==> config.mk <==
export PLATFORM = asap7
export DESIGN_NAME = control_decodificador
export DESIGN_NICKNAME = d
export VERILOG_FILES = /design/src/rtl/decodificador_pkg.sv /design/src/rtl/sindrome_hamming.sv /design/src/rtl/control_decodificador.sv
export SDC_FILE = /design/constraint.sdc
export NUM_CORES = 1
export LEC_CHECK = 0
export BUFFER_PORTS_ARGS = -buffer_cell BUFx2_ASAP7_75t_R
export CAP_MARGIN = 20
export CELL_PAD_IN_SITES_DETAIL_PLACEMENT = 1
export CELL_PAD_IN_SITES_GLOBAL_PLACEMENT = 1
export CORE_AREA = 1 1 15.1 8.3
export CORNER = TC
export CTS_CLUSTER_DIAMETER = 50
export CTS_CLUSTER_SIZE = 14
export DETAILED_ROUTE_END_ITERATION = 8
export DIE_AREA = 0 0 16.1 9.3
export PLACE_DENSITY_LB_ADDON = 0.1
export SYNTH_ARGS = -nofsm -noshare
export SYNTH_HDL_FRONTEND = slang
export SYNTH_HIERARCHICAL = 1
export SYNTH_MINIMUM_KEEP_SIZE = 0
export SYNTH_SLANG_ARGS = --single-unit
==> constraint.sdc <==
# times in ps, capacitances in fF
create_clock -name clk -period 231 [get_ports clk]
set_input_delay 23.1 -clock clk [delete_from_list [all_inputs] [get_ports clk]]
set_output_delay 23.1 -clock clk [all_outputs]
set_load 0.5 [all_outputs]
==> src/rtl/decodificador_pkg.sv <==
// Shared types and constants for the SECDED Hamming(8,4) receive-path controller.
package decodificador_pkg;

    localparam int unsigned PALABRA_W = 8;
    localparam int unsigned POS_W     = 4;
    localparam int unsigned DATO_W    = 4;

    typedef enum logic [1:0] {
        IDLE     = 2'd0,
        SINDROME = 2'd1,
        CORREGIR = 2'd2,
        ENTREGA  = 2'd3
    } estado_t;

    localparam logic [POS_W-1:0] POS_SIN_ERROR = 4'b0000;
    localparam logic [POS_W-1:0] POS_GLOBAL    = 4'b1000;

    // Bit positions inside the received word (g0,w3,w2,w1,p2,w0,p1,p0).
    localparam int unsigned BIT_P0 = 0;
    localparam int unsigned BIT_P1 = 1;
    localparam int unsigned BIT_W0 = 2;
    localparam int unsigned BIT_P2 = 3;
    localparam int unsigned BIT_W1 = 4;
    localparam int unsigned BIT_W2 = 5;
    localparam int unsigned BIT_W3 = 6;
    localparam int unsigned BIT_G0 = 7;

    // Index of the global-parity flag inside the error position.
    localparam int unsigned POS_EG = 3;

endpackage

==> src/rtl/sindrome_hamming.sv <==
// Combinational SECDED syndrome: 8-bit received word in, {eg,e2,e1,e0} out.
module sindrome_hamming
    import decodificador_pkg::*;
(
    input  logic [PALABRA_W-1:0] palabra,
    output logic [POS_W-1:0]     sindrome_c
);

    always_comb begin
        sindrome_c    = POS_SIN_ERROR;
        sindrome_c[0] = palabra[BIT_P0] ^ palabra[BIT_W0] ^ palabra[BIT_W1] ^ palabra[BIT_W3];
        sindrome_c[1] = palabra[BIT_P1] ^ palabra[BIT_W0] ^ palabra[BIT_W2] ^ palabra[BIT_W3];
        sindrome_c[2] = palabra[BIT_P2] ^ palabra[BIT_W1] ^ palabra[BIT_W2] ^ palabra[BIT_W3];
        sindrome_c[POS_EG] = ^palabra;
    end

endmodule

==> src/rtl/control_decodificador.sv <==
// Sequencing controller for the Hamming(8,4) receive path: accept, syndrome,
// sample the external correction datapath, hand off the result, count errors.
module control_decodificador
    import decodificador_pkg::*;
#(
    parameter int unsigned CNT_W = 8
) (
    input  logic                 clk,
    input  logic                 rst_n,
    input  logic                 in_valid,
    output logic                 in_ready,
    input  logic [PALABRA_W-1:0] conmutador_8,
    output logic [PALABRA_W-1:0] palabra_o,
    output logic [POS_W-1:0]     pos_error_o,
    input  logic [DATO_W:0]      w_corregida_b4,
    output logic                 out_valid,
    input  logic                 out_ready,
    output logic [DATO_W-1:0]    dato_o,
    output logic                 doble_error_o,
    input  logic                 clr_cnt,
    output logic [CNT_W-1:0]     cnt_simple,
    output logic [CNT_W-1:0]     cnt_doble
);

    localparam logic [CNT_W-1:0] CNT_MAX = '1;

    estado_t          estado;
    logic [POS_W-1:0] sindrome_c;
    logic             es_simple_c;
    logic             es_doble_c;

    sindrome_hamming u_sindrome (
        .palabra    (palabra_o),
        .sindrome_c (sindrome_c)
    );

    // Classification of the registered error position.
    assign es_simple_c = pos_error_o[POS_EG];
    assign es_doble_c  = !pos_error_o[POS_EG] && (pos_error_o[2:0] != 3'b000);

    // Sequencer with registered handshake outputs and captured result.
    always_ff @(posedge clk or negedge rst_n) begin
        if (!rst_n) begin
            estado        <= IDLE;
            in_ready      <= 1'b1;
            out_valid     <= 1'b0;
            palabra_o     <= '0;
            pos_error_o   <= POS_SIN_ERROR;
            dato_o        <= '0;
            doble_error_o <= 1'b0;
        end else begin
            case (estado)
                IDLE: begin
                    if (in_valid && in_ready) begin
                        palabra_o <= conmutador_8;
                        in_ready  <= 1'b0;
                        estado    <= SINDROME;
                    end
                end
                SINDROME: begin
                    pos_error_o <= sindrome_c;
                    estado      <= CORREGIR;
                end
                CORREGIR: begin
                    dato_o        <= w_corregida_b4[DATO_W-1:0];
                    doble_error_o <= w_corregida_b4[DATO_W];
                    out_valid     <= 1'b1;
                    estado        <= ENTREGA;
                end
                ENTREGA: begin
                    if (out_valid && out_ready) begin
                        out_valid <= 1'b0;
                        in_ready  <= 1'b1;
                        estado    <= IDLE;
                    end
                end
                default: begin
                    out_valid <= 1'b0;
                    in_ready  <= 1'b1;
                    estado    <= IDLE;
                end
            endcase
        end
    end

    // Saturating error counters; a clear beats a same-cycle increment.
    always_ff @(posedge clk or negedge rst_n) begin
        if (!rst_n) begin
            cnt_simple <= '0;
            cnt_doble  <= '0;
        end else if (clr_cnt) begin
            cnt_simple <= '0;
            cnt_doble  <= '0;
        end else if (estado == CORREGIR) begin
            if (es_simple_c && (cnt_simple != CNT_MAX)) begin
                cnt_simple <= cnt_simple + CNT_W'(1);
            end
            if (es_doble_c && (cnt_doble != CNT_MAX)) begin
                cnt_doble <= cnt_doble + CNT_W'(1);
            end
        end
    end

endmodule

==> flow_summary_export.csv, run 1 <==
group,metric,value,unit
die,die_width,16.1,microns
worst_setup_path,cp-startpoint,"cnt_simple[0]$_DFFE_PN0P_",
detailed_routing,via_per_inst,5.68,
cts,cts_tree,"built",
place,io_buffers,52,
global_routing,grt_pass1_wl,1130,microns
logic_synthesis,synth_top_area_share,47.9,%
detailed_routing,top_layer_used,"M5",
pwr,power.switching,0.360,mW
worst_setup_path,r2r.worst_path.cells,6,
logic_synthesis,synth-seq-cells,37,
logic_synthesis,ys_types,29,
pwr,ir_worst_vdd,6.51,mV
detailed_routing,m2_length,284,microns
cts,clkTransAtPathRegs,22,ps
place,dp_slack,-12.2,ps
sta,rsz0062_at_grt,"true",
detailed_routing,drcViolationCount,0,
finish,final_core_util,43.9,%
pwr,cell_internal_pwr,0.667,mW
sta,maxSlewViolCount,0,
place,place_congestion,0.521,
sta,slew-limit-headroom,78.5,%
global_routing,track_usage,5.77,%
worst_setup_path,critPathRequiredTime,283,ps
sta,post-route-period-util,105,%
pwr,seq_power_share,27.8,%
pwr,switching_share,35.0,%
die,num_rows,26,
worst_setup_path,end_kind,"flip-flop",
place,hpwl,524,microns
finish,diodes,0,
sta,worst_slew_pin_slew,68.9,ps
worst_setup_path,critical_path_arrival,296,ps
sta,fin_worst_skew,3.89,ps
die,fp.dieArea,150,sq um
worst_setup_path,critical_path_class,"reg2reg",
die,pin_count,53,
cts,cts-root-buf,"BUFx4",
job,maxCapViolations,0,
global_routing,grt_pass1_vias,2498,
detailed_routing,first_pass_iters,4,
global_routing,gr-total-overflow,0,
sta,timing.fmax,4100,MHz
cts,h-tree-depth,2,
detailed_routing,ant_nets,0,
status,violations,"setup timing",
logic_synthesis,syn_avg_cell_area,0.139,sq um
status,status,"complete, but fails checks",
pwr,combPwrFrac,58.0,%
logic_synthesis,synthCells,211,
die,initial_core_util,29.7,%
detailed_routing,finalWirelength,683,microns
detailed_routing,drt-initial-drc-count,47,
detailed_routing,wl_m4,49,microns
die,die-height,9.30,microns
sta,fin_crit,244,ps
worst_hold_path,hp-class,"in2reg",
cts,cts_buffer_depth,2,
logic_synthesis,ys_warn_count,33,
sta,fin_ws,-12.7,ps
sta,finalSetupViolations,10,
pwr,power_frac_clock,14.1,%
detailed_routing,wl_m3,324,microns
pwr,power_leakage,34.3,nW
logic_synthesis,synth_largest_area_cell,"DFFASRHQNx1",
logic_synthesis,synth_area_leaders,"DFFASRHQNx1 48%, AO21x1 7.5%, NOR2x1 7.2%",
finish,drive_above_1_share,43.6,%
sta,hold_ws,1.87,ps
worst_setup_path,crit_path_start_kind,"flip-flop",
cts,clk_latency,56,ps
cts,cts.sinks,37,
logic_synthesis,syn_area,29.3,sq um
pwr,powerDensity,23700,nW/um^2
logic_synthesis,yosysSeqAreaShare,47.9,%
worst_setup_path,reg2reg_slack,-13,ps
worst_setup_path,crit_fanout,5,
detailed_routing,routedWlPerCell,1.60,microns
global_routing,grt_max_degree,25,
worst_setup_path,r2r_end,"cnt_simple[0]$_DFFE_PN0P_",
worst_setup_path,crit_path_end,"cnt_simple[0]$_DFFE_PN0P_",
cts,numCtsBuffers,5,
die,coreArea,98.6,sq um
detailed_routing,vias,2420,
finish,nets,391,
finish,area_delta_synth_final,47.9,%
sta,final_hold_viol_count,0,
worst_setup_path,r2r-start,"cnt_simple[0]$_DFFE_PN0P_",
==> power groups by stage <==
| stage | registers [mW] | clock network, mW | logic [mW] |
|---|---|---|---|
| 2_1_floorplan | 0.294 | 0 | 0.376 |
| 3_3_place_gp | 0.289 | 0 | 0.577 |
| 3_5_place_dp | 0.290 | 0 | 0.583 |
| 4_1_cts | 0.287 | 0.148 | 0.600 |
| 5_1_grt | 0.290 | 0.153 | 0.627 |
| 6_report | 0.286 | 0.145 | 0.596 |
==> critical path, stage by stage, from the launching register on <==
cell	delay, ps
DFFASRHQNx1	65
OR5x1	58
BUFx3	27
NOR3x2	20
BUFx6f	26
OAI21x1	9
OA211x2	35
==> cells by family (layout without fill, tap and decap cells) <==
logic type / count (synthesis) / after routing / synth area share [%]
other cells: 1 / 37 / 0.149
compound gates: 42 / 42 / 14.1
flops: 37 / 37 / 47.9
xor+xnor: 11 / 11 / 6.37
simple gates: 72 / 72 / 23.3
buf+inv: 48 / 175 / 8.12
==> placed cells by master, fill, tap and decap left out, drive strengths merged, types with 2 or more instances in the layout <==
master	synthesis	layout
OR4	7	7
XNOR2	8	8
AOI21	2	2
DFFASRHQN	37	37
OR3	12	12
INV	40	40
OA21	4	4
OR2	2	2
BUF	8	135
OR5	5	5
TIEHI	1	37
AND2	3	3
NOR2	24	24
AO21	25	25
OA211	2	2
AND5	2	2
NAND2	3	3
OAI21	8	8
XOR2	3	3
AND3	9	9
AND4	3	3
==> worst min path at each step <==
stage,cells past startpoint,start,endpoint,slack (ps)
floorplan,0,rst_n,in_ready$_DFFE_PN1P_,-4
global placement,1,rst_n,palabra_o[2]$_DFFE_PN0P_,32
detailed placement,1,rst_n,palabra_o[2]$_DFFE_PN0P_,33
CTS,3,conmutador_8[0],palabra_o[0]$_DFFE_PN0P_,0.04
global route,3,clr_cnt,cnt_doble[7]$_DFFE_PN0P_,0.3
finish,3,clr_cnt,cnt_doble[7]$_DFFE_PN0P_,2
==> cells in the mapped netlist, drive strengths merged <==
cell       number
AND2            3
AND3            9
AND4            3
AND5            2
AO21           25
AOI21           2
AOI22           1
BUF             8
DFFASRHQN      37
INV            40
NAND2           3
NAND3           1
NOR2           24
NOR3            1
OA21            4
OA211           2
OAI21           8
OR2             2
OR3            12
OR4             7
OR5             5
TIEHI           1
XNOR2           8
XOR2            3
==> through the flow <==
stage | cells | setup TNS (ps) | total power [mW] | instance area (sq um)
after floorplan | 247 | -116 | 0.669 | 31.1
after global placement | 386 | -65.1 | 0.866 | 39.8
after detailed placement | 386 | -99.4 | 0.872 | 39.8
after CTS | 420 | -55.2 | 1.04 | 42.8
after global routing | 426 | -117 | 1.07 | 43.3
final | 426 | -58.4 | 1.03 | 43.3
==> sequential cells by signal (all words and copies together), names as in the netlist <==
register / cells
doble_error_o: 1
in_ready: 1
cnt_doble: 8
estado: 2
palabra_o: 8
pos_error_o: 4
out_valid: 1
dato_o: 4
cnt_simple: 8
==> per-layer routing <==
layer,global-route usage (%),vias up
M5,1.71,0
M2,12.6,1319
M6,0,0
M4,2.33,30
M1,-,968
M7,0,-
M3,11.5,103
==> what timing repair did <==
action,CTS,global route
hold endpoints to repair,30,6
pin swaps,10,10
setup buffers,3,0
hold buffers,23,6
resized for setup,4,2
cloned,0,0
endpoints found under the setup margin,17,15
==> final cells by class <==
| class | instances | area, sq um |
|---|---|---|
| Tie cell | 37 | 1.62 |
| Tap cell | 52 | 1.52 |
| Clock buffer | 8 | 0.991 |
| Timing Repair Buffer | 127 | 10.3 |
| Fill cell | 683 | 55.3 |
| Multi-Input combinational cell | 125 | 13.0 |
| Inverter | 40 | 1.87 |
| Sequential cell | 37 | 14.0 |
Note: power is estimated with default switching activity, not from simulation.
==> run 2, diff against run 1 <==
--- a/config.mk
+++ b/config.mk
@@ -5,6 +5,7 @@
 export SDC_FILE = /design/constraint.sdc
 export NUM_CORES = 1
 export LEC_CHECK = 0
+export ABC_CLOCK_PERIOD_IN_PS = 231
 export BUFFER_PORTS_ARGS = -buffer_cell BUFx2_ASAP7_75t_R
 export CAP_MARGIN = 20
 export CELL_PAD_IN_SITES_DETAIL_PLACEMENT = 1
==> constraint.sdc (replaced) <==
# times in ps, capacitances in fF
create_clock -name clk -period 231 [get_ports clk]
set_input_delay 11.55 -clock clk [delete_from_list [all_inputs] [get_ports clk]]
set_output_delay 11.55 -clock clk [all_outputs]
set_load 0.5 [all_outputs]
==> run 2 against run 1 <==
  * The flow still finishes with violations (setup timing)
  * Critical path depth rose by 1
  * Hold slack improved by 0.27 ps
  * Total power rose by 0.41%
  * Sequential cell count did not move
  * Cell area rose by 0.64%
  * Sequential power barely moved
  * Global-route usage rose by 0.32 points
  * Core utilization rose by 0.28 points
  * Via count rose by 0.70%
==> flow_summary_export.csv, run 2 (synthesis gave the netlist of run 1 again) <==
group,metric,value,unit
place,place_congestion,0.521,
worst_hold_path,hp-class,"in2async",
worst_setup_path,critPathRequiredTime,274,ps
sta,timing.fmax,4120,MHz
sta,final_hold_viol_count,0,
die,pin_count,53,
global_routing,grt_max_degree,25,
worst_setup_path,crit_slowest_cell,"DFFASRHQNx1",
detailed_routing,drcViolationCount,0,
global_routing,gr-max-usage-layer,"M2",
worst_setup_path,cpLargestDelayFamily,"XOR/XNOR gates",
global_routing,gr-usage-m2,13.2,%
finish,final_area,43.6,sq um
worst_setup_path,r2r_end,"pos_error_o[3]$_DFFE_PN0P_",
cts,clk_latency,56,ps
detailed_routing,finalWirelength,700,microns
worst_setup_path,r2r-start,"palabra_o[2]$_DFFE_PN0P_",
pwr,powerDensity,23700,nW/um^2
worst_setup_path,end_kind,"flip-flop",
detailed_routing,drt-initial-drc-count,28,
sta,fin_worst_skew,3.63,ps
cts,cts_tree,"built",
worst_setup_path,reg2reg_slack,-12,ps
sta,slew-limit-headroom,75.2,%
pwr,ir_worst_vdd,5.92,mV
finish,layout_commonest_cell,"BUFx2",
finish,drive_above_1_share,43.8,%
sta,fin_ws,-12.0,ps
worst_setup_path,slowest_delay,69,ps
die,initial_core_util,29.7,%
sta,rsz0062_at_grt,"true",
worst_setup_path,critPathBufInv,1,
worst_setup_path,crit_chain,"INVx2 -> XNOR2x1 -> XNOR2x1 -> XNOR2x1 -> XNOR2x1 -> OR3x1 -> OA21x2",
die,die_width,16.1,microns
job,maxCapViolations,0,
sta,worst_slew_pin_slew,79.5,ps
worst_setup_path,crit_fanout,2,
die,die-height,9.30,microns
worst_setup_path,critical_path_arrival,286,ps
detailed_routing,routedWlPerCell,1.62,microns
finish,area_delta_synth_final,48.8,%
die,coreArea,98.6,sq um
worst_setup_path,r2r.worst_path.cells,7,
place,placed_cell_area,39.7,sq um
sta,fin_crit,243,ps
global_routing,grt_pass1_vias,2554,
finish,final_cell_mix,"87 x BUFx2, 41 x BUFx3, 37 x DFFASRHQNx1, 37 x TIEHIx1, 33 x INVx1",
detailed_routing,via_per_inst,5.65,
cts,h-tree-depth,2,
cts,cts.sinks,37,
worst_setup_path,crit_path_start_kind,"flip-flop",
sta,hold_ws,2.14,ps
global_routing,grt_util_m3,12.1,%
cts,numCtsBuffers,5,
finish,diodes,0,
finish,seqCellArea,14.0,sq um
cts,clkTransAtPathRegs,25,ps
global_routing,grt_pass1_wl,1190,microns
pwr,power_leakage,34.4,nW
sta,finalSetupViolations,10,
detailed_routing,first_pass_iters,3,
place,hpwl,528,microns
sta,post-route-period-util,105,%
global_routing,track_usage,6.10,%
status,status,"complete, but fails checks",
finish,fill_cells,677,
die,fp.dieArea,150,sq um
finish,nets,396,
finish,reg_top3,"cnt_doble x8, cnt_simple x8, palabra_o x8",
die,num_rows,26,
cts,cts-root-buf,"BUFx4",
finish,multiInputGateArea,13.0,sq um
global_routing,grt_use_m4,2.51,%
status,violations,"setup timing",
detailed_routing,vias,2437,
worst_setup_path,critical_path_class,"reg2reg",
sta,maxSlewViolCount,0,
global_routing,gr-total-overflow,0,
worst_setup_path,crit_top_cell,"XNOR2x1",
detailed_routing,ant_nets,0,
place,io_buffers,52,
cts,cts_buffer_depth,2,
[run 2: cell types whose count changed in the layout (fill, tap and decap cells not counted), sizes merged]
cell  before  now
BUF      135  140
[run 2: power by group]
part	leakage, nW	internal (mW)	switching, mW	total [mW]
Clock	1.28	0.0795	0.0654	0.145
Combinational	27.1	0.352	0.249	0.601
Sequential	5.99	0.239	0.0465	0.286
[run 2: layout make-up]
class / count / share of cell area (%)
inverter: 40 / 4.25
sequential: 37 / 32.2
clock buffer: 8 / 2.28
tie: 37 / 3.71
multi-input combinational: 125 / 29.8
timing repair buffer: 132 / 24.3
tap: 52 / 3.48
[run 2: repair_timing]
item | CTS | global route
hold buffers | 34 | 0
gates resized for setup | 3 | 1
endpoints found under the setup margin | 17 | 17
pin swaps | 11 | 12
gates cloned | 0 | 0
endpoints found under the hold margin | 34 | 0
setup buffers | 1 | 2
[run 2: tightest hold or removal path: cells and delay by family]
kind                   cells  cell delay, ps
buffers and inverters      4              82
[run 2: stage by stage]
stage	power (mW)	std cells	setup TNS [ps]	util (%)	setup WS (ps)
global route	1.08	431	-122	44.2	-20.1
finish	1.03	431	-52.1	44.2	-12.0
detailed placement	0.873	386	-102	40.3	-12.9
global placement	0.866	386	-65.0	40.3	-9.86
CTS	1.03	429	-98.9	44.0	-14.1
floorplan	0.669	247	-116	-	-27.7
[run 2: per-layer routing]
metal / share of wire [%] / vias up / wire length (microns)
M2: 40 / 1333 / 282
M1: - / 976 / -
M5: 3.9 / 0 / 27
M7: 0 / - / 0
M3: 49 / 98 / 344
M6: 0 / 0 / 0
M4: 6.6 / 30 / 46
[run 2: worst max-delay path by stage]
| stage | from | endpoint | slack (ps) | depth (start not counted) |
|---|---|---|---|---|
| after floorplan | cnt_simple[4]$_DFFE_PN0P_ | cnt_simple[6]$_DFFE_PN0P_ | -28 | 4 |
| after global placement | palabra_o[3]$_DFFE_PN0P_ | pos_error_o[3]$_DFFE_PN0P_ | -10 | 7 |
| after detailed placement | palabra_o[2]$_DFFE_PN0P_ | pos_error_o[3]$_DFFE_PN0P_ | -13 | 7 |
| after CTS | palabra_o[4]$_DFFE_PN0P_ | pos_error_o[3]$_DFFE_PN0P_ | -14 | 7 |
| after global routing | palabra_o[4]$_DFFE_PN0P_ | pos_error_o[3]$_DFFE_PN0P_ | -20 | 7 |
| final | palabra_o[2]$_DFFE_PN0P_ | pos_error_o[3]$_DFFE_PN0P_ | -12 | 7 |
